$ cat config.mk
export PLATFORM = ihp-sg13g2
export DESIGN_NAME = fsm_loop_datapath_flat
export DESIGN_NICKNAME = d
export VERILOG_FILES = /design/src/rtl/fsm_loop_pkg.sv /design/src/rtl/fsm_loop_datapath_if.sv /design/src/rtl/fsm_loop_mac.sv /design/src/rtl/fsm_loop_datapath.sv /design/src/flat_wrapper.sv
export SDC_FILE = /design/constraint.sdc
export NUM_CORES = 1
export LEC_CHECK = 0
export BUFFER_PORTS_ARGS = -buffer_cell sg13g2_buf_2
export CORE_MARGIN = 20
export CORE_UTILIZATION = 50
export DETAILED_ROUTE_END_ITERATION = 10
export PLACE_DENSITY = 0.67
export SYNTH_ARGS = -nofsm -noshare
export SYNTH_HDL_FRONTEND = slang
export SYNTH_SLANG_ARGS = --single-unit
$ cat constraint.sdc
create_clock -name clk -period 5.9 [get_ports clk]
set_input_delay 0.59 -clock clk [delete_from_list [all_inputs] [get_ports clk]]
set_output_delay 0.59 -clock clk [all_outputs]
set_load 0.005 [all_outputs]
$ cat src/rtl/fsm_loop_pkg.sv
// Shared definitions for loop-controller datapaths: strobe bit positions, default widths
// and helpers for decoding the controller's one-hot state strobes.
package fsm_loop_pkg;

    localparam int S0         = 0;
    localparam int S1         = 1;
    localparam int S2         = 2;
    localparam int S3         = 3;
    localparam int S4         = 4;
    localparam int S5         = 5;
    localparam int S6         = 6;
    localparam int NUM_STATES = 7;

    localparam int DEF_DATA_W = 16;
    localparam int DEF_ADDR_W = 8;
    localparam int DEF_LEN_W  = 8;
    localparam int DEF_ACC_W  = 40;

    typedef logic [NUM_STATES-1:0] strobe_t;

    function automatic logic onehot_ok(input strobe_t v);
        int n;
        n = 0;
        for (int k = 0; k < NUM_STATES; k++) begin
            n += int'(v[k]);
        end
        return (n <= 1);
    endfunction

    // Keeps only the lowest-index set bit so a faulty controller never fires two actions.
    function automatic strobe_t lowest_strobe(input strobe_t v);
        return v & (~v + strobe_t'(1));
    endfunction

endpackage

$ cat src/rtl/fsm_loop_datapath_if.sv
// Synchronous-read memory port: the datapath is master, the memory is slave.
// Read data is expected one cycle after mem_rd_en.
interface fsm_loop_datapath_if #(
    parameter int ADDR_W = 8,
    parameter int DATA_W = 16
) ();
    logic              mem_rd_en;
    logic [ADDR_W-1:0] mem_addr;
    logic [DATA_W-1:0] mem_rdata;

    modport master (output mem_rd_en, output mem_addr, input  mem_rdata);
    modport slave  (input  mem_rd_en, input  mem_addr, output mem_rdata);
endinterface

$ cat src/rtl/fsm_loop_mac.sv
// Multiply register plus accumulate register with sticky carry-out detection.
// Latency: product 1 cycle after mul_en, sum 1 cycle after acc_en; no backpressure.
// clr zeroes the accumulator and overflow flag but leaves the product register alone.
module fsm_loop_mac #(
    parameter int DATA_W = 16,
    parameter int ACC_W  = 40
) (
    input  logic              clk,
    input  logic              reset,
    input  logic              clr,
    input  logic              mul_en,
    input  logic              acc_en,
    input  logic [DATA_W-1:0] a,
    input  logic [DATA_W-1:0] b,
    output logic [ACC_W-1:0]  acc,
    output logic              overflow
);
    logic [2*DATA_W-1:0] prod_reg;
    logic [ACC_W:0]      sum;

    assign sum = {1'b0, acc} + (ACC_W+1)'(prod_reg);

    always_ff @(posedge clk or negedge reset) begin
        if (!reset) begin
            prod_reg <= '0;
            acc      <= '0;
            overflow <= 1'b0;
        end else begin
            if (mul_en) begin
                prod_reg <= (2*DATA_W)'(a) * (2*DATA_W)'(b);
            end
            if (clr) begin
                acc      <= '0;
                overflow <= 1'b0;
            end else if (acc_en) begin
                acc <= sum[ACC_W-1:0];
                if (sum[ACC_W]) begin
                    overflow <= 1'b1;
                end
            end
        end
    end
endmodule

$ cat src/rtl/fsm_loop_datapath.sv
// Loop datapath driven by a one-hot controller: per iteration read, multiply, accumulate.
// Latency: one strobe per stage; result and result_valid are presented during the final s6.
// No backpressure: the controller's strobes pace everything, idle cycles hold all state.
module fsm_loop_datapath
    import fsm_loop_pkg::*;
#(
    parameter int DATA_W = DEF_DATA_W,
    parameter int ADDR_W = DEF_ADDR_W,
    parameter int LEN_W  = DEF_LEN_W,
    parameter int ACC_W  = DEF_ACC_W
) (
    input  logic                clk,
    input  logic                reset,
    input  logic                start,
    input  logic [LEN_W-1:0]    len_in,
    input  logic [ADDR_W-1:0]   base_in,
    input  logic [DATA_W-1:0]   coef_in,
    input  logic                s0_ctrl_in,
    input  logic                s1_ctrl_in,
    input  logic                s2_ctrl_in,
    input  logic                s3_ctrl_in,
    input  logic                s4_ctrl_in,
    input  logic                s5_ctrl_in,
    input  logic                s6_ctrl_in,
    fsm_loop_datapath_if.master mem,
    output logic                B_ctrl_out0,
    output logic [ACC_W-1:0]    result,
    output logic                result_valid,
    output logic                overflow,
    output logic                ctrl_err
);
    strobe_t           st;
    strobe_t           act;
    logic              accept;
    logic [LEN_W-1:0]  i;
    logic [LEN_W:0]    i_next;
    logic [LEN_W-1:0]  len_reg;
    logic [ADDR_W-1:0] base_reg;
    logic [DATA_W-1:0] coef_reg;
    logic [DATA_W-1:0] data_reg;
    logic              cond_reg;
    logic [ACC_W-1:0]  result_reg;
    logic [ACC_W-1:0]  acc;

    assign st     = {s6_ctrl_in, s5_ctrl_in, s4_ctrl_in, s3_ctrl_in,
                     s2_ctrl_in, s1_ctrl_in, s0_ctrl_in};
    assign act    = lowest_strobe(st);
    assign accept = act[S0] & start;
    // One bit wider so the last index of a full-range trip count still compares correctly.
    assign i_next = {1'b0, i} + (LEN_W+1)'(1);

    always_ff @(posedge clk or negedge reset) begin
        if (!reset) begin
            i          <= '0;
            len_reg    <= '0;
            base_reg   <= '0;
            coef_reg   <= '0;
            data_reg   <= '0;
            cond_reg   <= 1'b0;
            result_reg <= '0;
            ctrl_err   <= 1'b0;
        end else begin
            if (!onehot_ok(st)) begin
                ctrl_err <= 1'b1;
            end
            if (accept) begin
                len_reg  <= len_in;
                base_reg <= base_in;
                coef_reg <= coef_in;
                i        <= '0;
            end
            if (act[S2]) begin
                data_reg <= mem.mem_rdata;
            end
            if (act[S5]) begin
                i        <= i_next[LEN_W-1:0];
                cond_reg <= (i_next < {1'b0, len_reg});
            end
            if (act[S6]) begin
                result_reg <= acc;
            end
        end
    end

    fsm_loop_mac #(
        .DATA_W (DATA_W),
        .ACC_W  (ACC_W)
    ) u_mac (
        .clk      (clk),
        .reset    (reset),
        .clr      (accept),
        .mul_en   (act[S3]),
        .acc_en   (act[S4]),
        .a        (data_reg),
        .b        (coef_reg),
        .acc      (acc),
        .overflow (overflow)
    );

    assign mem.mem_rd_en = act[S1] & reset;
    assign mem.mem_addr  = base_reg + ADDR_W'(i);
    assign B_ctrl_out0   = cond_reg;
    assign result_valid  = act[S6] & ~cond_reg & reset;
    // During s6 the committing value is forwarded so it lines up with the valid pulse.
    assign result        = act[S6] ? acc : result_reg;
endmodule

$ cat src/flat_wrapper.sv
// flat-port wrapper written by rule: the top's interface ports become plain ports
module fsm_loop_datapath_flat import fsm_loop_pkg::*;
#(
    parameter int DATA_W = DEF_DATA_W,
    parameter int ADDR_W = DEF_ADDR_W,
    parameter int LEN_W  = DEF_LEN_W,
    parameter int ACC_W  = DEF_ACC_W
)
  (clk, reset, start, len_in, base_in, coef_in, s0_ctrl_in, s1_ctrl_in, s2_ctrl_in, s3_ctrl_in, s4_ctrl_in, s5_ctrl_in, s6_ctrl_in, B_ctrl_out0, result, result_valid, overflow, ctrl_err, mem_mem_rd_en, mem_mem_addr, mem_mem_rdata);
  fsm_loop_datapath_if #(.ADDR_W(ADDR_W), .DATA_W(DATA_W)) mem_i ();
  input  logic clk;
  input  logic reset;
  input  logic start;
  input  logic [LEN_W-1:0] len_in;
  input  logic [ADDR_W-1:0] base_in;
  input  logic [DATA_W-1:0] coef_in;
  input  logic s0_ctrl_in;
  input  logic s1_ctrl_in;
  input  logic s2_ctrl_in;
  input  logic s3_ctrl_in;
  input  logic s4_ctrl_in;
  input  logic s5_ctrl_in;
  input  logic s6_ctrl_in;
  output logic B_ctrl_out0;
  output logic [ACC_W-1:0] result;
  output logic result_valid;
  output logic overflow;
  output logic ctrl_err;
  output wire logic [$bits(mem_i.mem_rd_en)-1:0] mem_mem_rd_en;
  output wire logic [$bits(mem_i.mem_addr)-1:0] mem_mem_addr;
  input wire logic [$bits(mem_i.mem_rdata)-1:0] mem_mem_rdata;
  assign mem_mem_rd_en = mem_i.mem_rd_en;
  assign mem_mem_addr = mem_i.mem_addr;
  assign mem_i.mem_rdata = mem_mem_rdata;
  fsm_loop_datapath #(.DATA_W(DATA_W), .ADDR_W(ADDR_W), .LEN_W(LEN_W), .ACC_W(ACC_W)) u_core (.clk(clk), .reset(reset), .start(start), .len_in(len_in), .base_in(base_in), .coef_in(coef_in), .s0_ctrl_in(s0_ctrl_in), .s1_ctrl_in(s1_ctrl_in), .s2_ctrl_in(s2_ctrl_in), .s3_ctrl_in(s3_ctrl_in), .s4_ctrl_in(s4_ctrl_in), .s5_ctrl_in(s5_ctrl_in), .s6_ctrl_in(s6_ctrl_in), .mem(mem_i), .B_ctrl_out0(B_ctrl_out0), .result(result), .result_valid(result_valid), .overflow(overflow), .ctrl_err(ctrl_err));
endmodule
* After elaboration in Yosys (flattened, before gate mapping)
Index checks and enable logic that the tools add are counted.
** Cells by class
- $mul :: 1
- Reduce and logical (&&, ||, !) cells :: 4
- $add $sub $neg :: 10
- $lt $le $gt $ge :: 2
- Bitwise logic cells :: 7
- Mux-type cells :: 8
** Operators by type and width (number)
- $add A32 B2 Y32 :: 5
- $mux W40 :: 3
- $add A40 B32 Y41 :: 1
- $le A32 B2 Y1 const B :: 1
- $mul A16 B16 Y32 :: 1
- $mux W8 :: 2
- $add A8 B1 Y9 const B :: 1
- $lt A9 B8 Y1 :: 1
- $add A8 B8 Y8 :: 1
- $add A7 B1 Y7 const B :: 1
- $and A7 B7 Y7 :: 1
- $not A7 Y7 :: 1
- $reduce_bool A2 Y1 :: 3
- $and A1 B1 Y1 :: 4
- $mux W1 :: 3
- $add A1 B1 Y2 :: 1
- $reduce_and A2 Y1 :: 1
- $not A1 Y1 :: 1
** Word-level totals
- Output and inout port bits :: 53
- Bits of input ports :: 58
- Word-level logic and storage cells :: 43
- Bits in registers :: 171

* Logic depth before layout (Yosys ltp)
Gate-level depths: netlist of run 1.
- Depth after elaboration :: 7
- Gate-level depth with buffers :: 33
- Gate-level depth less buffers :: 25

* Modules after synthesis
Synthesis of run 1 repeated with hierarchy kept, for this count alone.
** Unflattened totals
- Cell total of the unflattened synthesis :: 2961
- Area total of the unflattened synthesis :: 37381.6 um^2
** By module, submodules not included
- fsm_loop_mac :: area an instance 29266.0 um^2, seq. area each 3576.2 um^2, cells each 2602, instances 1
- fsm_loop_datapath :: area an instance 8115.6 um^2, seq. area each 4800.9 um^2, cells each 359, instances 1

* Worst setup path before layout of run 1
Ideal clock, no wire load.
- Path type :: reg2reg
- From :: register u_core.coef_reg[3]
- To :: register u_core.u_mac.prod_reg[29]
- Buffers on the path :: 5
- Arrival time :: 3.777 ns
- Required time :: 5.768 ns
- Setup time :: 0.132 ns
- Clock period less this slack :: 3.909 ns
- Setup slack :: 1.991 ns
- Stages on the path, launching flop included :: 31
- Cells stage by stage :: dfrbpq_1 buf_8 buf_4 nand2_1 xnor2_1 xnor2_1 buf_1 xnor2_1 xnor2_1 mux2_1 nor4_1 o21ai_1 buf_1 a21o_1 and3_1 a221oi_1 nand3b_1 buf_4 a21o_1 or4_1 a21o_1 a21oi_2 nor3_2 o21ai_1 nand2_1 a221oi_1 o21ai_1 a221oi_1 and2_1 a21o_1 a22oi_1
** On the way
- Longest elaborated chain between the ends :: 1
** Ends and longest elaborated chain
- start: declaration :: RTL line fsm_loop_datapath.sv:39 : logic [DATA_W-1:0] coef_reg;
- start signal: assignment :: RTL line fsm_loop_datapath.sv:69 : coef_reg <= coef_in;
- $mul A16 B16 Y32 :: RTL line fsm_loop_mac.sv:30 : prod_reg <= (2*DATA_W)'(a) * (2*DATA_W)'(b);
- end signal: assignment :: RTL line fsm_loop_mac.sv:30
- end: declaration :: RTL line fsm_loop_mac.sv:18 : logic [2*DATA_W-1:0] prod_reg;
Every way passes these cells.
A chain may end at the register's enable or synchronous reset.

* Final worst setup path of run 1
- From :: register u_core.data_reg[2]
- To :: register u_core.u_mac.prod_reg[29]
** On the way
- Longest elaborated chain between the ends :: 1
** Ends and longest elaborated chain
- start: declaration :: RTL line fsm_loop_datapath.sv:40 : logic [DATA_W-1:0] data_reg;
- start signal: assignment :: RTL line fsm_loop_datapath.sv:73 : data_reg <= mem.mem_rdata;
- $mul A16 B16 Y32 :: RTL line fsm_loop_mac.sv:30
Every way passes these cells.

==> results of run 1 <==
[kinds of logic (layout without fill, tap and decap cells)]
| group | count (synthesis) | in the layout |
|---|---|---|
| AOI/OAI and AO/OA | 665 | 665 |
| xor gates and xnor gates | 493 | 493 |
| buffers and inverters | 416 | 455 |
| DFF | 171 | 171 |
| muxes | 107 | 107 |
| and+or+nand+nor | 1207 | 1207 |
[stage by stage]
stage,worst slack (ns),cells,utilization [%],hold WS (ns)
after floorplan,1.99,3059,-,0.262
after global placement,1.24,3038,50.6,0.271
after detailed placement,1.06,3038,50.6,0.274
after CTS,1.03,3098,52.7,0.281
after global routing,0.485,3098,52.7,0.298
final,0.990,3098,52.7,0.281
[worst min-delay path by stage]
stage,start,endpoint,slack [ns],cells after the start
finish,u_core.u_mac.prod_reg[25],u_core.u_mac.prod_reg[25],0.28,2
CTS,u_core.u_mac.prod_reg[25],u_core.u_mac.prod_reg[25],0.28,2
floorplan,u_core.u_mac.prod_reg[3],u_core.u_mac.prod_reg[3],0.26,2
global placement,u_core.u_mac.prod_reg[25],u_core.u_mac.prod_reg[25],0.27,2
detailed placement,u_core.u_mac.prod_reg[25],u_core.u_mac.prod_reg[25],0.27,2
global route,u_core.u_mac.prod_reg[25],u_core.u_mac.prod_reg[25],0.30,2
[layer usage]
metal   vias to the layer above  wire length, um  track usage (%)
Metal1                    10300                -                -
Metal2                     8934            37500             23.0
Metal3                      517            34800             16.7
Metal4                        2             3020            0.143
Metal5                        -               82           0.0383
[area by class of cell]
| class | instances | area (um2) | area share [%] |
|---|---|---|---|
| Sequential cell | 171 | 8380 | 21.7 |
| Clock buffer | 49 | 1500 | 3.89 |
| Timing Repair Buffer | 296 | 2350 | 6.08 |
| Clock inverter | 11 | 59.9 | 0.155 |
| Multi-Input combinational cell | 2472 | 25800 | 66.8 |
| Inverter | 99 | 539 | 1.40 |
[layout by cell type (no fill, tap or decap), types with 74 or more instances in the layout]
master,instances
buf_1,186
a21oi_1,169
nor2_1,207
dfrbpq_1,171
and2_1,91
or2_1,74
nand2_1,490
a21o_1,74
xnor2_1,360
xor2_1,133
inv_1,110
mux2_1,106
buf_2,110
o21ai_1,331
[critical path, delay by kind of cell, from the launching register on]
kind,cells,cell delay (ns)
xor+xnor,4,0.92
buf+inv,2,0.31
simple gates,10,1.58
compound gates,11,1.71
flops,1,0.24
==> summary.md, run 1 <==
Post-CTS setup repair buffer count: 0. The checks that failed: fanout limit. The run gives 5 as the H-tree depth reported by CTS. By count the netlist is led by nand2_1 (490), xnor2_1 (360), o21ai_1 (331). The count of inserted tapcells was 0. The maximum frequency from static timing analysis is 204 MHz, and the reported max-cap violation count is 0. The logs give 0 for the count of final setup violators and 3059 for the post-synthesis cell count. The end point of the critical path is u_core.u_mac.prod_reg[29].

At the worst endpoint, the arrival time is 5.16 ns. After Yosys synthesis, XOR and XNOR cells account for 19.1% of the synthesized area. The final critical path takes up 83.2% of the cycle. The first-pass GRT wire length is 118000 um. On the critical path, the stage with the largest delay is an instance of xnor2_1. The logs give 1 for the number of max-fanout violations in the final report and 4334 for the final-layout fill cell count. The dominant register cell in the synthesized netlist was dfrbpq_1. Startpoint of the lowest-slack register-to-register path: u_core.data_reg[2]. Count of yosys warnings during synthesis: 1. When the netlist entered floorplanning its net count stood at 3117. The number of remaining DRC errors came out at 0. The data required time of the worst path is 6.15 ns. Once detail routing completed, the nets flagged for antenna violations numbered 0.

After synthesis the netlist holds a flip-flop and latch count of 171. The synthesized netlist devotes 17.6% of its cell area to compound gates. The number of buffers added on ports works out to 110. The combinational family with the most area after synthesis was simple AND/OR/NAND/NOR gates. The die is 313 um wide.

The later pin in the worst-skew pair is clocked with a latency of 0.39 ns. Global routing used 9.81% of the available tracks across all layers. Adding up every negative setup slack in the final design gives 0 ns. The signed area change from the synthesized netlist to the final layout works out to 3.30%. The tightest min-delay check is of the reg -> reg type. After detailed routing, the number of vias per cell comes to 6.37.

For the number of cells upsized or downsized after cts, the log shows 0. The clock slew at the register clock pins of the worst setup and hold paths is 0.03 ns, and the core outline area is 73300 um2. The total number of placement rows was 71; the boundary pin count was 111. The max-slew headroom at the worst pin was 69.2%; the sequential-to-total area share from yosys stat was 22.4%.

Beginning of the critical path: u_core.data_reg[2]. Dividing the detail-routed wire length by the instance count gives 24.3 um. Counting every sink on the clock net gives 171.

The setup path with the least slack is of type reg -> reg. For the number of hold buffers added after CTS, the log shows 0. The routed layout has 19700 vias. Kind of start point of the critical path: a flop.

The biggest area contributor in the post-synthesis netlist is dfrbpq_1. The fraction of layout cells with a size suffix above 1 works out to 5.36%. The run finished, with violations left. TritonCTS built the clock tree. The tools report the endpoint of the worst-slack reg-to-reg timing path as u_core.u_mac.prod_reg[29]. Root buffer cell: buf_8. The clock skew after layout was 0.0153 ns. At the end of routability-driven placement, the weighted congestion stood at 0.502.

Once detailed placement completed, the half-perimeter wirelength came to 62100 um. Across all register-to-register paths, the minimum setup slack is 0.99 ns. The net total in the final layout is 3147, and the post-detailed-routing wire length is 75400 um. Counting along the longest clock path gives a buffer depth of 3. The netlist uses 35 different library cells.

Ranked by total cell area, the synthesized netlist is headed by dfrbpq_1 (22%), xnor2_1 (14%), nand2_1 (9.5%). The area share of the largest cell type after synthesis is 22.4%, and the initial antenna violation count is 0. The slew at the pin closest to its max-slew limit was 0.773 ns; the total count of max-transition violations in the final report was 0. A synthesized cell averages 12.2 um2.

Among all cell types in the netlist, the one instantiated most often is nand2_1. The cell area after synthesis came out at 37400 um2. The floorplan die area was 98300 um2.

Setup repair after global routing left no endpoint under its margin. Number of clock buffers inserted by TritonCTS: 49. For the count of final hold-check violations, the log shows 0. The number of global-route vias before repair is 19100. The summed area of non-filler cells in the final layout is 38600 um2.

For this run the aggregate overflow at the end of global routing stands at 0. The height of the die works out to 313 um. The repair_antennas step left the layout with diodes totalling 0. The run gives 37100 um2 as the cell area after placement. Highest net fanout along the worst path: 8.

STA classifies the critical path endpoint as a flop. After layout, the minimum clock period comes to 4.91 ns. Violation count after the first detailed-route iteration: 1038.

Counting cells, the worst reg-to-reg path comes to 27. For this run, the detailed router's first-pass iteration total came to 5. Entering global routing, the biggest net connects 17 pins. After Yosys synthesis, and, or, nand and nor cells account for 27.0% of the synthesized area.

The largest incremental delay on the critical path was 0.33 ns; the multiplexer share of the synthesized area was 5.25%. Once the floorplan was initialized, standard cells occupied 51.0% of the core.
Power of run 1 is not shown: default switching activity piles up to over one toggle a cycle in this logic, so the estimate is an artifact.
==> run 2: changes to the inputs <==
--- a/config.mk
+++ b/config.mk
@@ -5,11 +5,12 @@
 export SDC_FILE = /design/constraint.sdc
 export NUM_CORES = 1
 export LEC_CHECK = 0
+export ABC_AREA = 1
 export BUFFER_PORTS_ARGS = -buffer_cell sg13g2_buf_2
 export CORE_MARGIN = 20
 export CORE_UTILIZATION = 50
 export DETAILED_ROUTE_END_ITERATION = 10
-export PLACE_DENSITY = 0.67
+export PLACE_DENSITY = 0.7
 export SYNTH_ARGS = -nofsm -noshare
 export SYNTH_HDL_FRONTEND = slang
 export SYNTH_SLANG_ARGS = --single-unit
==> constraint.sdc (replaced) <==
create_clock -name clk -period 4.2 [get_ports clk]
set_input_delay 0.42 -clock clk [delete_from_list [all_inputs] [get_ports clk]]
set_output_delay 0.42 -clock clk [all_outputs]
set_load 0.005 [all_outputs]
==> run 2 against run 1 <==
  * The flow still finishes with violations (fanout limit)
  * Clock skew grew 0.017 ns
  * Synthesized cell count down 7.3%
  * Area after synthesis decreased by 9.8%
  * Via count is 14% lower
  * Register-to-register slack got worse by 0.58 ns
  * Design area fell by 8.3%
  * Wire length fell by 18%
  * Critical path type unchanged
==> summary.md, run 2 <==
For the post-CTS setup repair buffer count, the log shows 0 (unchanged). The wire length per cell after detailed routing came out at 20.5 um (was 24.3 um). The count of yosys warnings during synthesis came out at 1 (unchanged). For the number of hold buffers added after CTS, the log shows 0 (unchanged). TritonCTS built the clock tree. The tools report the number of cells upsized or downsized after cts as 0 (unchanged). The XOR/XNOR share of the synthesized area was 18.2% (was 19.1%); the average instance area after synthesis was 11.9 um2 (was 12.2 um2). The run gives 5 (unchanged) as the number of iterations in the first detailed-routing pass.

Most frequent cell after synthesis: nand2_1 (unchanged). The root buffer cell is buf_8 (unchanged). The detailed placement HPWL is 51800 um (was 62100 um), and the total number of placement rows is 68 (was 71). The routed via count divided by cell count was 5.65 (was 6.37). The violation count after the first detailed-route iteration came out at 795 (was 1038). The weighted congestion reported at the end of routability-driven placement is 0.489 (was 0.502), and the initial antenna violation count is 0 (unchanged).

The number of clock sinks came out at 171 (unchanged). Total of flip-flops plus latches after synthesis: 171 (unchanged). Highest-count cells in the layout ignoring fill and taps: nand2_1 (610), inv_1 (352), nor2_1 (234) (was nand2_1 (490), xnor2_1 (360), o21ai_1 (331)).

The length in cells of the worst reg-to-reg path was 35 (was 27); the core outline area was 66600 um2 (was 73300 um2). Signed area change from the synthesized netlist to the final layout: 5.02% (was 3.30%). The maximum frequency from static timing analysis is 264 MHz (was 204 MHz).

The initial standard-cell utilization of the core came out at 50.6% (was 51.0%). Largest area contributor in the netlist: dfrbpq_1 (unchanged). By instance count, the cell type seen most on the critical path is nand2_2.

The logs give 32400 um (was 37500 um) for the wire length on Metal2 and 0.200 ns (was 0.281 ns) for the worst slack on hold paths. The simple-gate area share of the yosys netlist is 32.3% (was 27.0%). The net total in the final layout came out at 3070 (was 3147). The time the final worst path needs with I/O delays and setup is 3.79 ns (was 4.91 ns), and the placement-stage worst setup slack is 0.396 ns (was 1.06 ns).

Beginning of the critical path: u_core.coef_reg[2] (was u_core.data_reg[2]). The area share of the largest cell type after synthesis was 24.8% (was 22.4%); the height of the die was 300 um (was 313 um). The share of the synthesized area in compound gates (AO/OA/AOI/OAI) was 11.1% (was 17.6%). Highest metal layer used by the detailed router: Metal4 (was Metal5). For the number of global-route vias before repair, the log shows 17100 (was 19100). Number of antenna diodes: 0 (unchanged). The type of the worst setup path is reg -> reg (unchanged). The total congestion overflow after global routing was 0 (unchanged). The end point of the critical path is u_core.u_mac.prod_reg[30] (was u_core.u_mac.prod_reg[29]).

The post-synthesis cell count was 2837 (was 3059). The run gives 35 (unchanged) as the number of distinct library cells after synthesis. The tools report the total count of max-transition violations in the final report as 0 (unchanged).

Post-synth top cells: nand2_1 (610), inv_1 (341), nor2_1 (234) (was nand2_1 (490), xnor2_1 (360), o21ai_1 (331)). Violated checks: fanout limit (unchanged). The tools report the insertion delay to the later sink of the worst-skew pair as 0.40 ns (was 0.39 ns). Critical-path cell with the highest stage delay: dfrbpq_1 (was xnor2_1). Post-route antenna net violation count: 0 (unchanged). The worst min-delay path category was in -> reg (was reg -> reg). The logs give 1550 um (was 3020 um) for the wire length on Metal4 and 0.41 ns (was 0.99 ns) for the internal reg-to-reg setup slack. Synth top area cells: dfrbpq_1 (25%), nand2_1 (13%), xnor2_1 (9.6%) (was dfrbpq_1 (22%), xnor2_1 (14%), nand2_1 (9.5%)).

Number of cells traversed by the worst hold path: 3 (was 2). The flow ran to the end, but the final reports show violations. The clock skew after layout is 0.0324 ns (was 0.0153 ns), and the detailed-route via count is 17100 (was 19700).

Post-synthesis net count: 2895 (was 3117). The slew at the pin closest to its max-slew limit is 0.415 ns (was 0.773 ns). The data required time of the worst path was 4.48 ns (was 6.15 ns). The total global-route track usage was 9.09% (was 9.81%).

Number of clock buffers inserted by TritonCTS: 49 (unchanged). The data arrival time of the critical path was 4.07 ns (was 5.16 ns). The max-slew headroom at the worst pin is 83.5% (was 69.2%), and the reported max-cap violation count is 0 (unchanged). The startpoint of the lowest-slack register-to-register path was u_core.coef_reg[2] (was u_core.data_reg[2]). The horizontal die dimension is 300 um (was 313 um), and the largest incremental delay on the critical path is 0.24 ns (was 0.33 ns). The largest net degree at the start of global routing came out at 17 (unchanged). The number of remaining DRC errors is 0 (unchanged), and the share of the clock period used by the worst path is 90.3% (was 83.2%).

The buffer depth of the longest clock path was 3 (unchanged); the cell area after synthesis was 33700 um2 (was 37400 um2). The final setup TNS was 0 ns (unchanged). For the first-pass GRT wire length, the log shows 101000 um (was 118000 um).

The boundary pin count was 111 (unchanged). The tools report the kind of capture point of the worst setup path as a flop (unchanged). The multiplexer share of the synthesized area was 2.37% (was 5.25%). The count of final hold-check violations was 0 (unchanged). The combinational family with the most area after synthesis was simple AND/OR/NAND/NOR gates (unchanged). The run gives 89900 um2 (was 98300 um2) as the floorplan die area. The number of max-fanout violations in the final report is 1 (unchanged).

The logs give 24.8% (was 22.4%) for the sequential-to-total area share from yosys stat and 0.409 ns (was 0.990 ns) for the worst setup margin. The fraction of layout cells with a size suffix above 1 works out to 9.80% (was 5.36%). The number of buffers added on ports came out at 110 (unchanged).

The commonest non-fill, non-tap cell in the layout was nand2_1 (unchanged). The Metal3 wire length came out at 28000 um (was 34800 um). The run gives 0 (unchanged) as the count of final setup violators. The highest net fanout along the worst path is 8 (unchanged).

Setup repair after global routing left no endpoint under its margin. The clock slew at the register clock pins of the worst setup and hold paths came out at 0.04 ns (was 0.03 ns). The kind of start point of the critical path was a flop (unchanged). The count of inserted tapcells is 0 (unchanged). The endpoint of the worst-slack reg-to-reg timing path is u_core.u_mac.prod_reg[30] (was u_core.u_mac.prod_reg[29]).

The logs give 5 (unchanged) for the H-tree depth reported by CTS and 61900 um (was 75400 um) for the post-detailed-routing wire length. The dominant register cell in the synthesized netlist was dfrbpq_1 (unchanged).
==> run 2: changes by cell type in the layout (fill, tap and decap cells not counted), sizes merged, moves of 44 or more <==
cell | before | now
mux2 | 106 | 44
xor2 | 133 | 200
xnor2 | 360 | 223
and2 | 91 | 46
buf | 345 | 291
nor3 | 57 | 13
nand2 | 492 | 704
o21ai | 331 | 137
inv | 110 | 364
nand3 | 62 | 151
a21o | 74 | 27
or2 | 74 | 3
==> run 2: area by class of cell <==
| class | instances | area, um2 |
|---|---|---|
| Sequential cell | 171 | 8380 |
| Clock buffer | 49 | 1500 |
| Fill cell | 3979 | 31200 |
| Clock inverter | 11 | 59.9 |
| Timing Repair Buffer | 242 | 1960 |
| Multi-Input combinational cell | 2195 | 21600 |
| Inverter | 353 | 1940 |
==> run 2: worst min path at each step <==
stage,startpoint,end,slack (ns)
6_report,base_in[3],u_core.base_reg[3],0.20
5_1_grt,mem_mem_rdata[12],u_core.data_reg[12],0.12
4_1_cts,base_in[3],u_core.base_reg[3],0.18
3_5_place_dp,u_core.result_reg[35],u_core.result_reg[35],0.29
3_3_place_gp,u_core.result_reg[11],u_core.result_reg[11],0.29
2_1_floorplan,u_core.u_mac.acc[32],u_core.u_mac.acc[32],0.27
==> run 2: worst max-delay path, delay by kind of cell, from the launching register on <==
family	cells	cell delay [ns]
compound gates	2	0.23
buf+inv	2	0.39
flops	1	0.24
xor+xnor	7	1.11
simple gates	24	1.73
==> run 2: cells by family (layout without fill, tap and decap cells) <==
group	count (synthesis)	count (layout)
compound gates	390	390
xor+xnor	423	423
buf+inv	471	655
flops	171	171
mux	44	44
simple gates	1338	1338
==> run 2: routing by layer <==
layer,vias to the layer above,track usage [%]
Metal3,283,15.1
Metal4,0,0.0479
Metal5,-,0
Metal1,9296,-
Metal2,7488,21.8
==> run 2: metrics by stage <==
step / util (%) / instance area, um2 / cells
finish: 53.2 / 35400 / 3021
CTS: 53.2 / 35400 / 3021
global route: 53.2 / 35400 / 3021
detailed placement: 50.8 / 33900 / 2961
floorplan: - / 33700 / 2837
global placement: 50.8 / 33900 / 2961
Power of run 2 is left out for the same reason.
